**config.mk**
```make
export PLATFORM = asap7
export DESIGN_NAME = mux8x1_rr_arbiter
export DESIGN_NICKNAME = d
export VERILOG_FILES = /design/src/rtl/mux8x1_rr_arbiter.sv
export SDC_FILE = /design/constraint.sdc
export NUM_CORES = 1
export LEC_CHECK = 0
export CAP_MARGIN = 20
export CORE_ASPECT_RATIO = 2
export CORE_MARGIN = 2
export CORE_UTILIZATION = 55
export CORNER = TC
export CTS_CLUSTER_DIAMETER = 30
export CTS_CLUSTER_SIZE = 10
export DETAILED_ROUTE_END_ITERATION = 16
export DONT_BUFFER_PORTS = 1
export GPL_ROUTABILITY_DRIVEN = 0
export HOLD_SLACK_MARGIN = 12.0
export PLACE_DENSITY = 0.76
export SETUP_SLACK_MARGIN = 15.0
export SLEW_MARGIN = 10
export SYNTH_ARGS = -nofsm -noshare
export SYNTH_HDL_FRONTEND = slang
export SYNTH_SLANG_ARGS = --single-unit
```
**constraint.sdc**
```tcl
# times in ps, capacitances in fF
create_clock -name clk -period 430 [get_ports clk]
set_input_delay 21.5 -clock clk [delete_from_list [all_inputs] [get_ports clk]]
set_output_delay 21.5 -clock clk [all_outputs]
set_load 1 [all_outputs]
```
**src/rtl/mux8x1_rr_arbiter.sv**
```systemverilog
// Round-robin arbiter and select controller for an 8:1 single-bit mux with valid/ack handshake.
// Optional per-grant beat limit (HOLD_MAX) is compiled in with `define MUX8X1_ARB_HOLD_EN.
module mux8x1_rr_arbiter #(
  parameter int HOLD_MAX = 4
) (
  input  logic       clk,
  input  logic       rst_n,
  input  logic [7:0] req,
  input  logic [7:0] in,
  input  logic       ack,
  output logic [7:0] gnt,
  output logic [2:0] sel,
  output logic       result,
  output logic       valid,
  output logic       busy
);

  typedef enum logic [0:0] {
    ST_IDLE  = 1'b0,
    ST_GRANT = 1'b1
  } state_t;

  state_t     state_r, state_s;
  logic [2:0] ptr_r, ptr_s;
  logic [2:0] sel_r, sel_s;
  logic [7:0] gnt_r, gnt_s;
  logic [2:0] next_ptr_s;
  logic       any_req_s;
  logic       valid_s;
  logic       hold_s;
  logic       release_s;
  logic       new_grant_s;

  // First requester found scanning p, p+1, ... with 3-bit wrap.
  function automatic logic [2:0] rr_pick(input logic [7:0] r, input logic [2:0] p);
    logic [2:0] idx;
    logic       found;
    rr_pick = p;
    found   = 1'b0;
    for (int k = 0; k < 8; k++) begin
      idx     = p + 3'(k);
      rr_pick = (!found && r[idx]) ? idx : rr_pick;
      found   = found | r[idx];
    end
  endfunction

  function automatic logic [7:0] onehot8(input logic [2:0] idx);
    onehot8 = 8'h01 << idx;
  endfunction

  // Handshake view of the current grant.
  always_comb begin
    valid_s    = (state_r == ST_GRANT) & req[sel_r];
    any_req_s  = |req;
    next_ptr_s = sel_r + 3'd1;
  end

`ifdef MUX8X1_ARB_HOLD_EN
  logic [7:0] cnt_r, cnt_s;
  logic       beat_s;

  // A beat on the last allowed count ends the grant.
  always_comb begin
    beat_s = valid_s & ack;
    hold_s = beat_s & (cnt_r == 8'(HOLD_MAX - 1));
  end
`else
  assign hold_s = 1'b0;
`endif

  assign release_s = ~req[sel_r] | hold_s;

  // Next-state, grant and pointer logic; re-arbitration on release gives zero-bubble handover.
  always_comb begin
    state_s     = state_r;
    sel_s       = sel_r;
    gnt_s       = gnt_r;
    ptr_s       = ptr_r;
    new_grant_s = 1'b0;
    case (state_r)
      ST_IDLE: begin
        if (any_req_s) begin
          sel_s       = rr_pick(req, ptr_r);
          gnt_s       = onehot8(rr_pick(req, ptr_r));
          state_s     = ST_GRANT;
          new_grant_s = 1'b1;
        end else begin
          state_s = ST_IDLE;
          gnt_s   = 8'h00;
        end
      end
      ST_GRANT: begin
        if (release_s) begin
          ptr_s = next_ptr_s;
          if (any_req_s) begin
            sel_s       = rr_pick(req, next_ptr_s);
            gnt_s       = onehot8(rr_pick(req, next_ptr_s));
            state_s     = ST_GRANT;
            new_grant_s = 1'b1;
          end else begin
            state_s = ST_IDLE;
            gnt_s   = 8'h00;
          end
        end else begin
          state_s = ST_GRANT;
        end
      end
      default: begin
        state_s = ST_IDLE;
        gnt_s   = 8'h00;
        sel_s   = 3'd0;
        ptr_s   = 3'd0;
      end
    endcase
  end

`ifdef MUX8X1_ARB_HOLD_EN
  // Beat counter restarts on every new grant and freezes while no beat occurs.
  always_comb begin
    if (new_grant_s || (state_s == ST_IDLE)) begin
      cnt_s = 8'd0;
    end else if (beat_s) begin
      cnt_s = cnt_r + 8'd1;
    end else begin
      cnt_s = cnt_r;
    end
  end

  // Beat counter register.
  always_ff @(posedge clk) begin
    if (!rst_n) begin
      cnt_r <= 8'd0;
    end else begin
      cnt_r <= cnt_s;
    end
  end
`endif

  // Control state register with synchronous active-low reset.
  always_ff @(posedge clk) begin
    if (!rst_n) begin
      state_r <= ST_IDLE;
      sel_r   <= 3'd0;
      gnt_r   <= 8'h00;
      ptr_r   <= 3'd0;
    end else begin
      state_r <= state_s;
      sel_r   <= sel_s;
      gnt_r   <= gnt_s;
      ptr_r   <= ptr_s;
    end
  end

  assign gnt    = gnt_r;
  assign sel    = sel_r;
  assign busy   = (state_r == ST_GRANT);
  assign valid  = valid_s;
  assign result = valid_s & in[sel_r];

  mux8x1_rr_arbiter_chk #(
    .HOLD_MAX(HOLD_MAX)
  ) u_chk (
    .clk    (clk),
    .rst_n  (rst_n),
    .req    (req),
    .in     (in),
    .ack    (ack),
    .gnt    (gnt_r),
    .sel    (sel_r),
    .result (result),
    .valid  (valid_s),
    .busy   (busy)
  );

endmodule

// Invariant checker for the arbiter outputs; carries no functional logic.
module mux8x1_rr_arbiter_chk #(
  parameter int HOLD_MAX = 4
) (
  input logic       clk,
  input logic       rst_n,
  input logic [7:0] req,
  input logic [7:0] in,
  input logic       ack,
  input logic [7:0] gnt,
  input logic [2:0] sel,
  input logic       result,
  input logic       valid,
  input logic       busy
);

  localparam bit HOLD_OK = (HOLD_MAX >= 1) && (HOLD_MAX <= 255);

  a_hold_range:   assert property (@(posedge clk) HOLD_OK);
  a_gnt_onehot:   assert property (@(posedge clk) disable iff (!rst_n) $onehot0(gnt));
  a_gnt_busy:     assert property (@(posedge clk) disable iff (!rst_n) busy |-> (gnt == (8'h01 << sel)));
  a_gnt_idle:     assert property (@(posedge clk) disable iff (!rst_n) !busy |-> (gnt == 8'h00));
  a_valid_def:    assert property (@(posedge clk) disable iff (!rst_n) valid == (busy & req[sel]));
  a_result_def:   assert property (@(posedge clk) disable iff (!rst_n) result == (valid & in[sel]));
  a_beat_busy:    assert property (@(posedge clk) disable iff (!rst_n) (valid & ack) |-> busy);

endmodule

```
==> results.cfg, run 1 <==
[run_status]
status = complete, but fails checks
violations = negative setup slack

[floorplanning]
die_h_microns = 16.1
rows = 44
core_sq_um = 71.2
initial_core_util_pct = 56.7
ios = 33
die_area_sq_um = 162
die_x_microns = 10.1

[worst_setup_path]
reg2reg_depth = 11
cp.required_ps = 467
crit_fanout = 14
r2r_setup_slack_ps = -5
worst-endpoint-arrival_ps = 471
critPathLaunchType = register
timing.rr.start = ptr_r[1]
critical_path_class = reg -> reg
end_kind = register
worst_r2r_endpoint = gnt[3]
startpoint = ptr_r[1]
crit_end = gnt[3]

[sta]
fin_ws_ps = -4.92
fin_crit_sh_pct = 101
slew_headroom_pct = 76.5
tns_ps = -9.68
hold_violations = 0
setup_viol = 4
drv_slew = 0
fmax_mhz = 2300
skew_ps = 2.00
period_needed_ps = 435
worst_slew_pin_slew_ps = 75.2
rsz0062_at_grt = true

[synthesis]
synth.area.top_cells = OA211x2, DFFHQNx1, NAND2x1
synth.avg_cell_area_sq_um = 0.111
synthDistinctLibCells = 45
syn_area_sq_um = 40.4
syn_inst = 363
seq_area_frac_synth_pct = 10.8
yosysWarnings = 1
synth_top_area_cell = OA211x2
ys_ff_latch = 15
yosysTopAreaCellShare_pct = 11.0
async_reset_ff_share_pct = 0
synth-main-ff-cell = DFFHQNx1
synth_fp_nets = 382

[clocking]
h-tree-depth = 1
clock-sinks = 15
root_buffer = BUFx4
clkSlewWorstSetupHoldPaths_ps = 19
insertion_delay_ps = 50
cts_tree = done
cts_buffer_depth = 2
numCtsBuffers = 3

[layout]
fin_nets = 433
post-route-cell-area_sq_um = 48.1
fillers = 406
multi_input_area_sq_um = 33.2
utilization_pct = 67.6
seqCellArea_sq_um = 4.39
drive_above_1_share_pct = 50.6
syn_to_final_growth_pct = 19.2
n_antenna_cell = 0

[detailed_routing]
drc_errors = 0
dr.first_iter.drc_count = 78
vias = 3585
wl_per_cell_microns = 2.02
ant_nets = 0
wl_mm = 1.01
avgViaCountPerCell = 7.16
dr.pass1.iters = 4

[placement]
dp_hpwl_microns = 849
port_buffers = 0
place_area_sq_um = 46.1

[grt]
grt_max_degree = 16
first_global_vias = 3402
grt_pass1_wl_mm = 1.57
grt_usage_pct = 7.36
grt_overflow = 0

[min_path]
hold_path_class = in -> reg

[flow_run]
maxCapViolCount = 0
## logic make-up after synthesis
| logic type | synth area share [%] |
|---|---|
| AND/OR/NAND/NOR | 41.1 |
| flip-flops | 10.8 |
| XOR/XNOR | 6.39 |
| AO/OA/AOI/OAI | 33.6 |
| buffers and inverters | 8.09 |
## worst min-delay path by stage
stage	startpoint	endpoint	slack [ps]	depth (start not counted)
after floorplan	rst_n	gnt[0]	41	2
after global placement	rst_n	busy	30	1
after detailed placement	rst_n	busy	30	1
after CTS	rst_n	sel[2]	15	2
after global routing	rst_n	sel[2]	16	2
final	rst_n	sel[2]	16	2
## layout by cell type, fill, tap and decap left out, types with 6 or more instances in the layout
| cell type | Yosys | layout |
|---|---|---|
| AND3x1 | 8 | 8 |
| AND2x2 | 30 | 29 |
| OR4x1 | 12 | 12 |
| BUFx6f | 1 | 10 |
| NAND2x1 | 46 | 44 |
| INVx1 | 26 | 25 |
| AOI221x1 | 7 | 7 |
| BUFx3 | 5 | 46 |
| XNOR2x2 | 12 | 12 |
| NOR2x1 | 9 | 8 |
| OA211x2 | 38 | 38 |
| DFFHQNx1 | 15 | 14 |
| OA21x2 | 18 | 18 |
| BUFx2 | 12 | 12 |
| AO21x1 | 13 | 13 |
| AND4x1 | 11 | 9 |
| OAI21x1 | 8 | 8 |
| OR2x2 | 11 | 11 |
| OR3x1 | 25 | 25 |
| NOR3x1 | 10 | 10 |
| AO221x1 | 6 | 6 |
## sequential cells by signal, indices dropped and copies added (netlist names)
| register | flops |
|---|---|
| gnt | 8 |
| ptr_r | 3 |
| sel | 3 |
| busy | 1 |
## worst max-delay path, stage by stage, from the launching register on
cell and delay, ps:
DFFHQNx1 55, BUFx6f 29, AND2x4 23, AO21x2 32, AO221x1 32, OR4x1 46
OR4x1 46, OA211x2 39, OA31x2 27, OR2x6 30, OR4x1 41, AOI221x1 16
## per-stage QoR
stage                     worst slack [ps]  instances  hold slack, ps
after floorplan                       13.4        363            41.2
after global placement               -1.30        479            29.6
after detailed placement             -1.69        479            29.7
after CTS                            -3.55        497            15.0
after global routing                 -13.1        501            15.7
final                                -4.92        501            15.9
## per-layer routing
| metal | wire (microns) | global-route usage (%) |
|---|---|---|
| M2 | 274 | 11.4 |
| M3 | 594 | 18.6 |
| M7 | 6 | 0.419 |
| M5 | 51 | 2.97 |
| M4 | 87 | 1.59 |
| M6 | 0 | 0 |
## synth_stat cells (all sizes together), types with 9 or more instances
cell	instances
INV	29
NOR3	10
XNOR2	13
AND2	31
OR3	25
AO21	15
BUF	21
OA21	18
NAND2	48
DFFHQN	15
OR4	12
NOR2	9
OR2	12
OA211	38
AND4	11
## cell type report
| cell class | instances | share of cell area (%) |
|---|---|---|
| Inverter | 29 | 2.76 |
| Tap cell | 88 | 5.33 |
| Clock buffer | 4 | 0.788 |
| Timing Repair Buffer | 67 | 13.1 |
| Sequential cell | 15 | 9.12 |
| Multi-Input combinational cell | 298 | 68.9 |
## repair_timing
item	in CTS	in global routing
hold buffers	10	0
pin swaps	1	4
gates cloned	0	0
setup endpoints to repair	9	11
setup buffers	4	4
gates resized for setup	1	2
hold endpoints to repair	15	0
Power of run 1 is left out: the tool's default activity adds up to more than one toggle a clock period on the data nets, which glitch-free logic cannot reach.
==> run 2: changes to the inputs <==
- SKIP_LAST_GASP: not set -> 1
==> results.cfg, run 2 (synthesis gave the netlist of run 1 again) <==
[grt]
grt_usage_pct = 7.35
grt_max_degree = 16
first_global_vias = 3397
grt_pass1_wl_mm = 1.57
grt_overflow = 0

[floorplanning]
die_x_microns = 10.1
die_h_microns = 16.1
initial_core_util_pct = 56.7
ios = 33
core_sq_um = 71.2
die_area_sq_um = 162
rows = 44

[clocking]
clock-sinks = 15
cts_tree = done
insertion_delay_ps = 50
cts_buffer_depth = 2
root_buffer = BUFx4
numCtsBuffers = 3
h-tree-depth = 1
clkSlewWorstSetupHoldPaths_ps = 19

[sta]
drv_slew = 0
fin_crit_sh_pct = 102
skew_ps = 2.36
slew_headroom_pct = 77.6
period_needed_ps = 436
fin_ws_ps = -6.46
tns_ps = -14.0
hold_violations = 0
rsz0062_at_grt = true
setup_viol = 4
fmax_mhz = 2290
worst_slew_pin_slew_ps = 71.7

[layout]
fin_nets = 433
fillers = 405
drive_above_1_share_pct = 50.1
largest_reg_flops = 8
syn_to_final_growth_pct = 18.9
post-route-cell-area_sq_um = 48.0
layout_common_cells = NAND2x1, BUFx3, OA211x2
n_antenna_cell = 0

[worst_setup_path]
crit_fanout = 14
reg2reg_depth = 11
cp_slowest_stage_delay_ps = 55
critPathLaunchType = register
end_kind = register
cp_num_buf_inv = 1
crit_top_cell = OR4x1
path_depth = 11
slowest_stage = DFFHQNx1
path_cells = BUFx6f -> AND2x4 -> AO21x2 -> AO221x1 -> OR4x1 -> OR4x1 -> OA211x2 -> OA31x2 -> OR2x6 -> OR4x1 -> AOI221x1
cp.required_ps = 466
worst-endpoint-arrival_ps = 473
critical_path_class = reg -> reg
path_delay_family = simple AND/OR/NAND/NOR gates

[detailed_routing]
avgViaCountPerCell = 7.11
vias = 3563
wl_per_cell_microns = 2.02
dr.pass1.iters = 4
drc_errors = 0
ant_nets = 0
wl_mm = 1.01
dr.first_iter.drc_count = 95

[run_status]
violations = negative setup slack
status = complete, but fails checks

[placement]
dp_hpwl_microns = 849
pre_cts_slack_ps = -1.69
place_area_sq_um = 46.1
port_buffers = 0

[min_path]
hold_path_class = in -> reg
whs_path_depth = 2

[flow_run]
maxCapViolCount = 0
run 2: final timing paths:
kind	from	endpoint	slack (ps)
worst min register to register	gnt[1]	gnt[1]	61
worst max register to register	ptr_r[1]	gnt[3]	-6
worst min-delay path	rst_n	sel[2]	15
worst max-delay path	ptr_r[1]	gnt[3]	-6
run 2: worst reg2reg max path: cells and delay by family, from the launching register on:
family / cells / stage delay (ps)
buffers and inverters: 1 / 29
DFF: 1 / 55
AOI/OAI and AO/OA: 5 / 149
and+or+nand+nor: 5 / 189
run 2: cell type report:
class	instances	area, sq um	share of cell area, %
clock buffers	4	0.379	0.790
inverters	29	1.33	2.76
multi-input cells	298	33.1	68.9
flip-flops and latches	15	4.39	9.14
well taps	88	2.57	5.35
repair buffers	67	6.28	13.1
run 2: repair_timing:
| item | 4_1_cts | 5_1_grt |
|---|---|---|
| hold buffers | 10 | 0 |
| cloned | 0 | 0 |
| pin swaps | 0 | 3 |
| setup buffers | 4 | 4 |
| resized for setup | 0 | 1 |
| hold endpoints to repair | 15 | 0 |
| endpoints found under the setup margin | 9 | 11 |
run 2: stage by stage:
step,hold slack (ps),utilization [%],std cells
5_1_grt,15.7,67.4,501
3_3_place_gp,29.6,64.7,479
2_1_floorplan,41.2,-,363
3_5_place_dp,29.7,64.7,479
6_report,15.3,67.4,501
4_1_cts,15.0,66.8,497
run 2: per-layer routing:
| layer | wire length [microns] | vias to the layer above | track usage, % |
|---|---|---|---|
| M1 | - | 1438 | - |
| M4 | 84 | 34 | 1.59 |
| M5 | 50 | 2 | 2.97 |
| M3 | 596 | 196 | 18.5 |
| M7 | 6 | - | 0.419 |
| M6 | 0 | 2 | 0 |
| M2 | 276 | 1891 | 11.4 |
Power of run 2 is left out for the same reason.
==> run 3: changes to the inputs <==
- PLACE_DENSITY: 0.76 -> 0.87
==> results.cfg, run 3 (synthesis gave the netlist of run 1 again) <==
[worst_setup_path]
cp.required_ps = 467
startpoint = ptr_r[1]
worst_r2r_endpoint = gnt[3]
r2r_setup_slack_ps = -9
worst-endpoint-arrival_ps = 475
crit_top_cell = OR4x1
crit_end = gnt[3]
critical_path_class = reg -> reg
path_cells = BUFx6f -> AND2x4 -> AO21x2 -> AO221x1 -> OR4x1 -> OR5x1 -> OA211x2 -> NAND2x2 -> XNOR2x2 -> OR4x1 -> AOI221x1
cp_slowest_stage_delay_ps = 63
crit_fanout = 7
end_kind = register
critPathLaunchType = register
reg2reg_depth = 11
slowest_stage = DFFHQNx1
timing.rr.start = ptr_r[1]

[floorplanning]
die_h_microns = 16.1
initial_core_util_pct = 56.7
die_area_sq_um = 162
ios = 33
rows = 44
die_x_microns = 10.1
core_sq_um = 71.2

[clocking]
root_buffer = BUFx4
cts_tree = done
clock-sinks = 15
cts_buffer_depth = 2
h-tree-depth = 1
insertion_delay_ps = 51
clkSlewWorstSetupHoldPaths_ps = 19
numCtsBuffers = 3

[sta]
worst_slew_pin_slew_ps = 71.9
hold_violations = 0
rsz0062_at_grt = true
drv_slew = 0
period_needed_ps = 439
slew_headroom_pct = 77.5
skew_ps = 2.58
setup_viol = 6
fin_ws_ps = -8.77
fmax_mhz = 2280
hold_slack_ps = 14.0
tns_ps = -35.3
fin_crit_sh_pct = 102

[detailed_routing]
wl_m4_microns = 100
avgViaCountPerCell = 7.33
dr.pass1.iters = 4
dr.first_iter.drc_count = 63
route.m3.wl_microns = 570
vias = 3615
wl_per_cell_microns = 1.99
ant_nets = 0
drt-m2-wl_microns = 277
top_layer = M5
drc_errors = 0
wl_microns = 982

[run_status]
status = complete, but fails checks
violations = negative setup slack

[layout]
fin_nets = 425
final_common_cell = NAND2x1
seqCellArea_sq_um = 4.40
largest_reg_flops = 8
layout_common_cells = NAND2x1, OA211x2, BUFx3
finalNonFillerCells = 493
n_antenna_cell = 0
fillers = 350
syn_to_final_growth_pct = 17.6
multi_input_area_sq_um = 33.2
drive_above_1_share_pct = 50.6

[placement]
pre_cts_slack_ps = -3.64
dp_hpwl_microns = 779
dpl.cell_count = 464
port_buffers = 0

[flow_run]
maxCapViolCount = 0

[grt]
grt_usage_pct = 6.99
grt_overflow = 0
grt_pass1_wl_mm = 1.52
grt_max_degree = 21
first_global_vias = 3442

[min_path]
hold_path_class = in -> reg
-- run 3: cell types whose count changed in the layout (fill, tap and decap cells not counted), sizes merged --
cell	change
BUF	-8
-- run 3: metrics by stage --
stage               cell area [sq um]  util, %
global placement                 44.6     62.7
floorplan                        40.9        -
CTS                              46.5     65.3
finish                           47.5     66.6
global route                     47.5     66.6
detailed placement               44.6     62.7
-- run 3: cell type report --
class / instances / share of cell area (%)
flip-flops and latches: 15 / 9.28
repair buffers: 59 / 11.6
well taps: 88 / 5.41
clock buffers: 4 / 0.799
inverters: 29 / 2.83
multi-input cells: 298 / 70.0
-- run 3: worst max-delay path: cells and delay by family (launching register included) --
kind | cells | cell delay (ps)
AND/OR/NAND/NOR | 5 | 157
XOR/XNOR | 1 | 44
flip-flops | 1 | 63
AO/OA/AOI/OAI | 4 | 127
buffers and inverters | 1 | 29
-- run 3: metal layers --
metal | GRT usage [%] | up-vias
M7 | 0 | -
M6 | 0 | 0
M5 | 2.13 | 0
M4 | 1.79 | 32
M3 | 17.4 | 224
M2 | 11.8 | 1936
M1 | - | 1423
-- run 3: worst min-delay path by stage --
stage	end	from	slack, ps	depth (start not counted)
2_1_floorplan	gnt[0]	rst_n	41	2
4_1_cts	sel[2]	rst_n	13	2
5_1_grt	sel[2]	rst_n	15	2
3_3_place_gp	busy	rst_n	30	1
6_report	sel[2]	rst_n	14	2
3_5_place_dp	busy	rst_n	30	1
-- run 3: repair_timing --
action	in CTS	in global routing
hold buffers	10	0
hold endpoints to repair	15	0
setup buffers	4	7
setup endpoints to repair	10	11
resized for setup	7	6
pin swaps	12	24
gates cloned	2	2
Power of run 3 is left out for the same reason.
